File: src/rtl/fios_pkg.sv
// Shared definitions for the FIOS final conditional-subtraction stage.
package fios_pkg;

  localparam int WORD_W = 17;

  typedef logic [WORD_W-1:0] word_t;

  typedef enum logic [1:0] {
    ST_IDLE    = 2'd0,
    ST_COLLECT = 2'd1,
    ST_SELECT  = 2'd2,
    ST_OUTPUT  = 2'd3
  } fios_final_sub_state_t;

endpackage

File: src/rtl/fios_word_sub.sv
// One word of the multi-word subtraction T - p, with borrow chained word to word.
module fios_word_sub
  import fios_pkg::*;
(
  input  logic [WORD_W-1:0] t_i,
  input  logic [WORD_W-1:0] p_i,
  input  logic              b_i,
  output logic [WORD_W-1:0] d_o,
  output logic              b_o
);

  logic [WORD_W:0] diff_ext;

  // The extra top bit goes to one exactly when T < p + b_in.
  always_comb begin
    diff_ext = {1'b0, t_i} - {1'b0, p_i} - {{WORD_W{1'b0}}, b_i};
    d_o      = diff_ext[WORD_W-1:0];
    b_o      = diff_ext[WORD_W];
  end

endmodule

File: src/rtl/fios_final_sub.sv
// Final Montgomery correction: buffers T and T-p word by word, then streams out
// whichever of the two is the reduced result once the final borrow is known.
module fios_final_sub
  import fios_pkg::*;
#(
  parameter int S = 8
) (
  input  logic              clock_i,
  input  logic              reset_i,
  input  logic              res_valid_i,
  input  logic [WORD_W-1:0] res_i,
  input  logic [WORD_W-1:0] p_i,
  output logic              out_valid_o,
  input  logic              out_ready_i,
  output logic [WORD_W-1:0] out_o,
  output logic              out_last_o,
  output logic              busy_o,
  output logic              overrun_o
);

  localparam int CNT_W = $clog2(S);
  localparam logic [CNT_W-1:0] LAST_IDX = CNT_W'(S - 1);
  localparam logic [CNT_W-1:0] ONE      = CNT_W'(1);

  fios_final_sub_state_t state_q, state_d;
  logic [CNT_W-1:0]      k_q, k_d;
  logic [CNT_W-1:0]      j_q, j_d;
  logic                  borrow_q, borrow_d;
  logic                  sel_q, sel_d;
  logic                  overrun_q, overrun_d;

  word_t t_mem_q [S];
  word_t d_mem_q [S];

  logic             word_we;
  logic [CNT_W-1:0] wr_idx;
  logic             b_in;
  word_t            diff;
  logic             b_out;

  fios_word_sub u_word_sub (
    .t_i (res_i),
    .p_i (p_i),
    .b_i (b_in),
    .d_o (diff),
    .b_o (b_out)
  );

  always_comb begin
    state_d   = state_q;
    k_d       = k_q;
    j_d       = j_q;
    borrow_d  = borrow_q;
    sel_d     = sel_q;
    overrun_d = overrun_q;
    word_we   = 1'b0;
    wr_idx    = k_q;
    b_in      = borrow_q;

    case (state_q)
      ST_IDLE: begin
        // Word 0 always starts the borrow chain from zero.
        wr_idx = '0;
        b_in   = 1'b0;
        if (res_valid_i) begin
          word_we  = 1'b1;
          borrow_d = b_out;
          k_d      = ONE;
          state_d  = ST_COLLECT;
        end
      end

      ST_COLLECT: begin
        if (res_valid_i) begin
          word_we  = 1'b1;
          borrow_d = b_out;
          if (k_q == LAST_IDX) begin
            k_d     = '0;
            state_d = ST_SELECT;
          end else begin
            k_d = k_q + ONE;
          end
        end
      end

      ST_SELECT: begin
        sel_d   = ~borrow_q;
        j_d     = '0;
        state_d = ST_OUTPUT;
        if (res_valid_i) overrun_d = 1'b1;
      end

      ST_OUTPUT: begin
        if (res_valid_i) overrun_d = 1'b1;
        if (out_ready_i) begin
          if (j_q == LAST_IDX) begin
            j_d     = '0;
            state_d = ST_IDLE;
          end else begin
            j_d = j_q + ONE;
          end
        end
      end

      default: state_d = ST_IDLE;
    endcase
  end

  always_ff @(posedge clock_i) begin
    if (reset_i) begin
      state_q   <= ST_IDLE;
      k_q       <= '0;
      j_q       <= '0;
      borrow_q  <= 1'b0;
      sel_q     <= 1'b0;
      overrun_q <= 1'b0;
    end else begin
      state_q   <= state_d;
      k_q       <= k_d;
      j_q       <= j_d;
      borrow_q  <= borrow_d;
      sel_q     <= sel_d;
      overrun_q <= overrun_d;
    end
  end

  // Buffers carry no reset; a discarded operand is simply overwritten later.
  always_ff @(posedge clock_i) begin
    if (word_we && !reset_i) begin
      t_mem_q[wr_idx] <= res_i;
      d_mem_q[wr_idx] <= diff;
    end
  end

  always_comb begin
    out_valid_o = (state_q == ST_OUTPUT);
    out_last_o  = out_valid_o && (j_q == LAST_IDX);
    busy_o      = (state_q == ST_SELECT) || (state_q == ST_OUTPUT);
    overrun_o   = overrun_q;
    out_o       = '0;
    if (out_valid_o) out_o = sel_q ? d_mem_q[j_q] : t_mem_q[j_q];
  end

endmodule

File: config.mk
export PLATFORM = ihp-sg13g2
export DESIGN_NAME = fios_final_sub
export DESIGN_NICKNAME = d
export VERILOG_FILES = /design/src/rtl/fios_pkg.sv /design/src/rtl/fios_word_sub.sv /design/src/rtl/fios_final_sub.sv
export SDC_FILE = /design/constraint.sdc
export NUM_CORES = 1
export LEC_CHECK = 0
export ABC_AREA = 1
export BUFFER_PORTS_ARGS = -buffer_cell sg13g2_buf_1
export CAP_MARGIN = 25
export CORE_ASPECT_RATIO = 1.4
export CORE_MARGIN = 20
export CORE_UTILIZATION = 60
export DETAILED_ROUTE_END_ITERATION = 10
export GPL_TIMING_DRIVEN = 0
export PLACE_DENSITY = 0.81
export SLEW_MARGIN = 20
export SYNTH_ARGS = -nofsm -noshare
export SYNTH_HDL_FRONTEND = slang
export SYNTH_SLANG_ARGS = --single-unit
File: constraint.sdc
create_clock -name clock_i -period 2.5 [get_ports clock_i]
set_clock_uncertainty 0.05 [all_clocks]
set_input_delay 0.125 -clock clock_i [delete_from_list [all_inputs] [get_ports clock_i]]
set_output_delay 0.125 -clock clock_i [all_outputs]
set_load 0.01 [all_outputs]
==> impl_results.md, run 1 <==
* Final WL at roughly 70000 um
* Fin Setup TNS at 0 ns
* Die width at about 220 um
* Max stage delay on crit path at about 0.25 ns
* DR vias/cell at about 6.4
* Max-fanout violation count at 0
* Worst skew pair latency at approximately 0.31 ns
* Max cap viols at 0
* Slowest-stage cell, CP: buf_2
* N_diodes at 0
* Die Y at 287.6 um
* Vias in the first global route at approximately 13000
* Number of port buffers at between 50 and 60
* Worst path most repeated cell: buf_1
* Fmax at roughly 410 MHz
* Yosys top cell area share at about 53%
* Final Hold Vio Count at 0
* Full die area at between 60000 and 70000 um^2
* Syn avg cell area at roughly 15 um^2
* Core Region at about 43000 um^2
* DRC Markers at 0
* Final min period at between 2 and 2.5 ns
* Crit path cell chain: buf_1, buf_1, buf_2, buf_1, buf_2, o21ai_1, o21ai_1, a21oi_1, a221oi_1, buf_1
* Clock buffer depth at 3
* Final setup fails at 0
* Clock transition at the registers of the reported paths at roughly 0.03 ns
* Crit Path Class: reg2out
* DRT Pass-1 Iters at 5
* Std cell rows at 64
* Clock root cell: buf_8
* Metal3 Routed Length at roughly 26000 um
* Well Taps at 0
* Share of post-route cells with drive strength above 1 at about 4.3%
* Status: completed
* Hold WC Path Type: in2reg
* First-pass GRT wire length at 102600 um
* Max_slew headroom at slightly below 80%
* Period utilization at ~97%
* DP HPWL at ~55000 um
* Yosys Warn Count at 1
* Synthesized cell area at about 26000 um^2
* Maximum VDD drop at roughly 6 mV
* Routed wl Metal4 at 9436 um
* Area Growth Syn to Fin at 21.31%
* CP Buf/Inv Count at 6
* CTS sink count at between 200 and 300
* Slew @ Worst Pin at 0.5381 ns
* Starting DRT DRC Count at between 1000 and 1500
* Post-route cell area at approximately 32000 um^2
* RSZ-0062 raised after global routing: false
* Yosys cell types at 27
* Cell taking the most area after synthesis: dfrbpq_1
* Top-Level Pins at 59
* Worst EP required at between 2 and 2.5 ns
* Pin count of the biggest net entering global routing at 9
* Type of origin of the critical path: flop
* GP Congestion at ~0.52
* CTS HTree Levels at 3
* Initial antenna violation count at 0
* Cell Pwr Density at just under 400 nW/um^2
* Crit end category: primary output
* Routed via count at 14490
* Top delay family on crit path: buffers and inverters
* NumNets Final at 2290
* CTS tree: built
* Max FO, Critical Path at 8
* Flops & latches, synth at 286
* Gr usage total at 14.87%
* WL/cell at about 31 um
* Initial core utilization at just over 60%
* P_leak at roughly 0.86 uW
* Fin. max-slew vios at 0
* Register area share after synthesis at 53.35%
* Ranking of synthesized cells by area: dfrbpq_1, o21ai_1, a21oi_1
* Dpl cell area at 29660 um^2
* Post-Synthesis Cells at 1730
* Routed length on Metal2 at about 34000 um
* CTS Buf Count at between 40 and 50
* ANT nets after route at 0
* WP data arrival at between 2 and 2.5 ns
* Grt ovf at 0
where the power goes:
part           total, uW  switching, uW  internal, uW
Combinational       1370            851           516
Clock               3940           1360          2580
Sequential          7210            204          7010
Total              12500           2420         10100
metal layers:
| layer | global-route usage (%) | share of wire, % |
|---|---|---|
| Metal5 | 0 | 0.31 |
| Metal3 | 19.53 | 37 |
| Metal4 | 3.025 | 13 |
| Metal2 | 39.84 | 49 |
cells in the final DEF (no fill, tap or decap), types with 6 or more instances in the layout:
cell type      count
a21oi_1          197
a221oi_1           8
and2_1             8
buf_1            279
buf_16            40
buf_2             22
buf_8             12
dfrbpq_1         286
dlygate4sd3_1      6
inv_1            113
mux2_1             8
nand2_1          223
nand2_2           14
nand2b_1         155
nand3_1          169
nor2_1           124
nor2b_1           15
nor3_1             9
o21ai_1          231
tiehi            286
xnor2_1           35
synthesized netlist by cell type:
library cell / instances
buf_8: 2
xnor2_1: 35
nor2b_1: 15
nor2_1: 124
a221oi_1: 8
nor4_1: 1
and3_1: 1
and2_1: 8
xor2_1: 1
buf_1: 117
nand2_1: 223
o21ai_1: 231
a21oi_1: 197
nor2_2: 2
dfrbpq_1: 286
mux2_1: 8
nor2b_2: 1
buf_2: 2
nand2b_2: 1
a21oi_2: 3
inv_1: 113
nor3_1: 9
nand2b_1: 155
nand3_1: 169
tiehi: 1
a22oi_1: 3
nand2_2: 14
cell families (layout without fill, tap and decap cells):
kind of cell	count (synthesis)	count (layout)	share of synthesized area, %
compound gates	442	442	15.52
xor+xnor	36	36	1.990
buf+inv	234	474	5.824
flops	286	286	53.35
mux	8	8	0.5527
other cells	1	286	0.02763
simple gates	723	723	22.74
flip-flops by register name (all words and copies together) (netlist names), named ones only:
signal,count
k_q,3
j_q,3
overrun_o,1
state_q,2
sel_q,1
t_mem_q,136
d_mem_q,136
borrow_q,1
layout make-up:
| type | count | area (um^2) |
|---|---|---|
| multi-input cells | 1209 | 10720 |
| flip-flops and latches | 286 | 14010 |
| repair buffers | 190 | 1490 |
| fillers | 1964 | 10870 |
| clock inverters | 1 | 7.258 |
| inverters | 113 | 615.1 |
| clock buffers | 49 | 2027 |
| tie cells | 286 | 2076 |
| plain buffers | 121 | 918.1 |
tightest hold or removal path, delay by kind of cell:
kind / cells / cell delay (ns)
AOI/OAI and AO/OA: 1 / 0.07
buffers and inverters: 2 / 0.14
repair_timing:
item                                   in CTS  in global routing
setup endpoints to repair                   7                 28
hold buffers                                6                  0
gates resized for setup                     4                 18
pin swaps                                   0                  3
endpoints found under the hold margin       6                  0
setup buffers                               0                  1
stage by stage:
stage | utilization (%) | std cells | hold WS (ns) | total power (uW) | setup slack (ns)
3_5_place_dp | 69.41 | 2198 | 0.2266 | 8544 | 0.1571
3_3_place_gp | 67.27 | 2072 | 0.2230 | 8450 | 0.3103
6_report | 74.55 | 2255 | 0.02293 | 12520 | 0.07738
4_1_cts | 74.41 | 2254 | 0.0008354 | 12460 | 0.009345
2_1_floorplan | - | 2015 | 0.2008 | 8113 | 0.6913
5_1_grt | 74.55 | 2255 | 0.02534 | 12850 | 0.002004
worst paths after layout:
path	cells after the start	startpoint	end	slack, ns
max reg2reg	21	state_q[1]	d_mem_q[0][14]	0.19
min reg2reg	2	t_mem_q[0][8]	t_mem_q[0][8]	0.24
min	3	res_i[6]	t_mem_q[7][6]	0.02
max	10	flop	out_o[12]	0.08
Note: power is estimated with default switching activity, not from simulation.
==> run 2: changes to the inputs <==
--- a/config.mk
+++ b/config.mk
@@ -11,6 +11,7 @@
 export CORE_ASPECT_RATIO = 1.4
 export CORE_MARGIN = 20
 export CORE_UTILIZATION = 60
+export CTS_BUF_LIST = sg13g2_buf_8
 export DETAILED_ROUTE_END_ITERATION = 10
 export GPL_TIMING_DRIVEN = 0
 export PLACE_DENSITY = 0.81
==> impl_results.md, run 2 (synthesis results as in run 1) <==
* Final worst slack at 0.1419 ns
* Worst EP required at roughly 2.6 ns
* Clock transition at the registers of the reported paths at 0.03 ns
* First-pass GRT wire length at 100800 um
* Final Power at between 10000 and 15000 uW
* Reg2Reg Depth at 20
* NumNets Final at 2284
* Initial antenna violation count at 0
* Biggest regs: d_mem_q x136, t_mem_q x136
* Crit end category: flop
* Worst setup path endpoint: d_mem_q[5][3]
* Starting DRT DRC Count at approximately 1300
* Crit Path Class: in2reg
* Multi-input logic area at ~11000 um^2
* P_leak at 0.8820 uW
* Reg-to-Reg End: d_mem_q[4][13]
* Pin count of the biggest net entering global routing at 9
* Std cell rows at 64
* Max_slew headroom at between 70% and 80%
* Hold WC Path Type: in2reg
* CTS Buf Count at 45
* Clock root cell: buf_8
* N_diodes at 0
* Cell Pwr Density at roughly 360 nW/um^2
* Core Region at around 43000 um^2
* Final WL at 69010 um
* Vias in the first global route at ~13000
* R2R setup slack at approximately 0.18 ns
* DRT Pass-1 Iters at 5
* DR vias/cell at roughly 6.3
* Register area at roughly 14000 um^2
* Maximum VDD drop at roughly 5.5 mV
* WL/cell at a little over 30 um
* Placed cell count at ~2200
* Final setup fails at 0
* Fillers at approximately 2100
* Layout Cells excl Fill at between 2000 and 2500
* GP Congestion at approximately 0.52
* Number of port buffers at 57
* Top-Level Pins at 59
* Share of post-route cells with drive strength above 1 at 4.357%
* Die Y at 287.6 um
* Status: completed
* ANT nets after route at 0
* Worst skew pair latency at a little under 0.3 ns
* Tightest hold margin at between 0.02 and 0.03 ns
* Well Taps at 0
* Post-place setup slack at approximately 0.16 ns
* Fin Setup TNS at 0 ns
* Gr usage total at around 15%
* Fin. max-slew vios at 0
* Full die area at roughly 62000 um^2
* DRC Markers at 0
* Clock buffer depth at 3
* WP data arrival at roughly 2.5 ns
* Final min period at around 2.4 ns
* Fmax at ~420 MHz
* Post-CTS Setup Repair Bufs at 0
* Period utilization at a little over nine tenths
* Routed via count at 14200
* Max-fanout violation count at 0
* CTS sink count at roughly 290
* RR Startpoint: state_q[1]
* Slew @ Worst Pin at 0.5411 ns
* CTS HTree Levels at 3
* CTS tree: built
* Die width at around 220 um
* Area Growth Syn to Fin at 17.64%
* Grt ovf at 0
* Type of origin of the critical path: input port
* Initial core utilization at 61.46%
* Max FO, Critical Path at 8
* Max cap viols at 0
* CP Launch Point: res_valid_i
* DP HPWL at 55410 um
* Most frequent cells in the layout: dfrbpq_1, tiehi, buf_1
* Final Hold Vio Count at 0
* RSZ-0062 raised after global routing: false
[run 2: final cells by class]
cell class,count,share of cell area (%)
plain buffers,121,2.971
clock buffers,49,3.741
clock inverters,1,0.02349
inverters,113,1.991
multi-input cells,1209,34.68
flip-flops and latches,286,45.35
tie cells,286,6.718
repair buffers,184,4.528
[run 2: power by group]
part	internal, uW	switching (uW)	total [uW]
combinational	503	843	1350
clock	1450	1170	2620
sequential	7000	203	7200
[run 2: how the worst min path moves through the flow]
stage                           start              to  slack (ns)  depth (start not counted)
after floorplan           res_valid_i       overrun_o        0.20                          2
after global placement      overrun_o       overrun_o        0.22                          2
after detailed placement    overrun_o       overrun_o        0.23                          2
after CTS                   res_i[10]  t_mem_q[7][10]       0.008                          3
after global routing          reset_i        borrow_q        0.01                          2
final                       res_i[10]  t_mem_q[7][10]        0.03                          3
[run 2: per-stage QoR]
| stage | area (um^2) | utilization [%] |
|---|---|---|
| after floorplan | 28330 | - |
| after global placement | 28750 | 67.27 |
| after detailed placement | 29660 | 69.41 |
| after CTS | 30840 | 72.18 |
| after global routing | 30900 | 72.30 |
| final | 30900 | 72.30 |
[run 2: repair_timing]
item | 4_1_cts | 5_1_grt
gates resized for setup | 3 | 23
pin swaps | 0 | 3
hold buffers | 1 | 0
setup endpoints to repair | 3 | 38
hold endpoints to repair | 1 | 0
[run 2: worst max-delay path: stages]
cell,delay (ns)
dlygate4sd3_1,0.35
buf_1,0.10
inv_1,0.05
nor2_1,0.19
inv_1,0.14
nor2_1,0.13
inv_1,0.08
nor2_1,0.13
nand2_1,0.08
buf_1,0.09
buf_1,0.23
inv_1,0.20
buf_1,0.17
buf_1,0.23
nand2_1,0.10
o21ai_1,0.06
[run 2: layer usage]
layer / routed length, um / GRT usage (%) / vias to the layer above
Metal5: 109 / 0 / -
Metal4: 8908 / 2.515 / 26
Metal3: 26210 / 19.46 / 930
Metal2: 33780 / 39.11 / 6528
Metal1: - / - / 6711
==> run 3: changes to the inputs <==
--- a/config.mk
+++ b/config.mk
@@ -8,13 +8,12 @@
 export ABC_AREA = 1
 export BUFFER_PORTS_ARGS = -buffer_cell sg13g2_buf_1
 export CAP_MARGIN = 25
-export CORE_ASPECT_RATIO = 1.4
+export CORE_ASPECT_RATIO = 0.6
 export CORE_MARGIN = 20
-export CORE_UTILIZATION = 60
+export CORE_UTILIZATION = 45
 export CTS_BUF_LIST = sg13g2_buf_8
 export DETAILED_ROUTE_END_ITERATION = 10
 export GPL_TIMING_DRIVEN = 0
-export PLACE_DENSITY = 0.81
 export SLEW_MARGIN = 20
 export SYNTH_ARGS = -nofsm -noshare
 export SYNTH_HDL_FRONTEND = slang
==> impl_results.md, run 3 (synthesis results as in run 1) <==
* Gr usage total at between 10% and 20%
* Max stage delay on crit path at approximately 0.35 ns
* RSZ-0062 raised after global routing: false
* DRT Pass-1 Iters at 5
* Fmax at slightly above 400 MHz
* Worst skew pair latency at about 0.31 ns
* Combinational power share at roughly an eighth
* Post-route cell area at roughly 31000 um^2
* Crit end category: flop
* Routed via count at about 13000
* Core Region at between 50000 and 60000 um^2
* Full die area at approximately 80000 um^2
* Type of origin of the critical path: input port
* RR Startpoint: state_q[1]
* WP data arrival at 2.56 ns
* Starting DRT DRC Count at 875
* Clock buffer depth at 3
* CP Buf/Inv Count at 10
* Max-fanout violation count at 0
* DR vias/cell at between 5 and 6
* Maximum VDD drop at around 5.0 mV
* Slowest-stage cell, CP: dlygate4sd3_1
* Hold WC Path Type: in2reg
* Final min period at 2.442 ns
* Net switching power at about 2300 uW
* Pin count of the biggest net entering global routing at 9
* Final Power at between 10000 and 15000 uW
* Metal3 Routed Length at around 43000 um
* Number of port buffers at between 50 and 60
* Worst hold start: reset_i
* Max FO, Critical Path at 8
* N_diodes at 0
* Cell Pwr Density at between 300 and 400 nW/um^2
* Clock Power Share at a little under a quarter
* Crit Path Class: in2reg
* Fin. max-slew vios at 0
* Fillers at around 3200
* Top delay family on crit path: buffers and inverters
* NumNets Final at 2300
* WL/cell at approximately 34 um
* Clock transition at the registers of the reported paths at approximately 0.03 ns
* Initial antenna violation count at 0
* Crit path cell chain: dlygate4sd3_1, buf_1, inv_1, nor2_1, inv_1, nor2_1, inv_1, a21oi_1, nand2_1, buf_1, buf_1, inv_1, buf_1, buf_2, nand2_1, o21ai_1
* Final Hold Vio Count at 0
* CTS Buf Count at 45
* Seq pwr share at between 60% and 70%
* ANT nets after route at 0
* CP Launch Point: res_valid_i
* Max_slew headroom at 78.46%
* Share of post-route cells with drive strength above 1 at under 10%
* DP HPWL at approximately 62000 um
* Routed wl Metal4 at 3291 um
* CTS tree: built
* Initial core utilization at 46.47%
* GP Congestion at ~0.55
* Slew @ Worst Pin at 0.5401 ns
* CTS sink count at 286
* Clock root cell: buf_8
* Well Taps at 0
* Most frequent cells in the layout: dfrbpq_1, tiehi, buf_1
* Top-Level Pins at between 50 and 60
* Grt ovf at 0
* Int Power at between 8000 and 9000 uW
* Sw frac at 20.28%
* DRC Markers at 0
* P_leak at around 1.7 uW
* Die Y at about 230 um
* Max cap viols at 0
* Register area at about 14000 um^2
* Std cell rows at 48
* Final setup fails at 0
* Period utilization at a little over nine tenths
* Multi-input logic area at about 11000 um^2
* Worst EP required at roughly 2.6 ns
* Area Growth Syn to Fin at 18.77%
* Biggest regs: d_mem_q x136, t_mem_q x136
* First-pass GRT wire length at ~110000 um
* Vias in the first global route at about 14000
* Routed length on Metal2 at about 30000 um
* CTS HTree Levels at 3
* Final WL at 77310 um
* Dpl cell area at a little under 30000 um^2
* Status: completed
* Tightest hold margin at between 0.03 and 0.04 ns
* Die width at around 350 um
[run 3: cell type report]
type | count | share of cell area [%]
inverter | 113 | 1.972
clock buffer | 49 | 3.705
tie | 286 | 6.654
sequential | 286 | 44.92
buffer | 120 | 2.937
timing repair buffer | 201 | 5.409
clock inverter | 1 | 0.02327
multi-input combinational | 1209 | 34.38
[run 3: final timing paths]
check / to / slack (ns) / depth (start not counted)
worst min-delay path: borrow_q / 0.04 / 2
worst min register to register: t_mem_q[6][6] / 0.24 / 2
worst max register to register: d_mem_q[4][2] / 0.14 / 14
worst max-delay path: d_mem_q[4][2] / 0.06 / 16
[run 3: worst register-to-register path: cells and delay by family, from the launching register on]
kind | cells | stage delay [ns]
buffers and inverters | 8 | 1.29
flip-flops | 1 | 0.19
AND/OR/NAND/NOR | 4 | 0.46
AO/OA/AOI/OAI | 2 | 0.22
[run 3: routing by layer]
layer   track usage, %  vias to the layer above  share of wire [%]
Metal1               -                     6719                  -
Metal2           23.33                     6268                 40
Metal3           25.66                      476                 55
Metal4          0.6119                       22                4.3
Metal5          0.2443                        -               0.81
[run 3: power by group through the flow]
stage | registers, uW | logic (uW) | clock network [uW]
after detailed placement | 7250 | 1300 | 0
after global placement | 7230 | 1240 | 0
after floorplan | 7190 | 926 | 0
final | 7200 | 1400 | 2670
after CTS | 7190 | 1340 | 2660
after global routing | 7240 | 1560 | 2830
[run 3: timing repair]
| action | 4_1_cts | 5_1_grt |
|---|---|---|
| cloned | 0 | 0 |
| pin swaps | 2 | 5 |
| hold buffers | 9 | 0 |
| setup buffers | 2 | 7 |
| hold endpoints to repair | 9 | 0 |
| resized for setup | 8 | 34 |
| setup endpoints to repair | 21 | 106 |
[run 3: per-stage QoR]
step	instances	setup TNS [ns]	util [%]	worst slack [ns]
CTS	2259	0	54.91	0.00007128
floorplan	2015	0	-	0.6913
global route	2265	0	55.19	0.004236
detailed placement	2198	-0.4526	52.48	-0.07741
global placement	2072	0	50.86	0.001369
finish	2265	0	55.19	0.05798
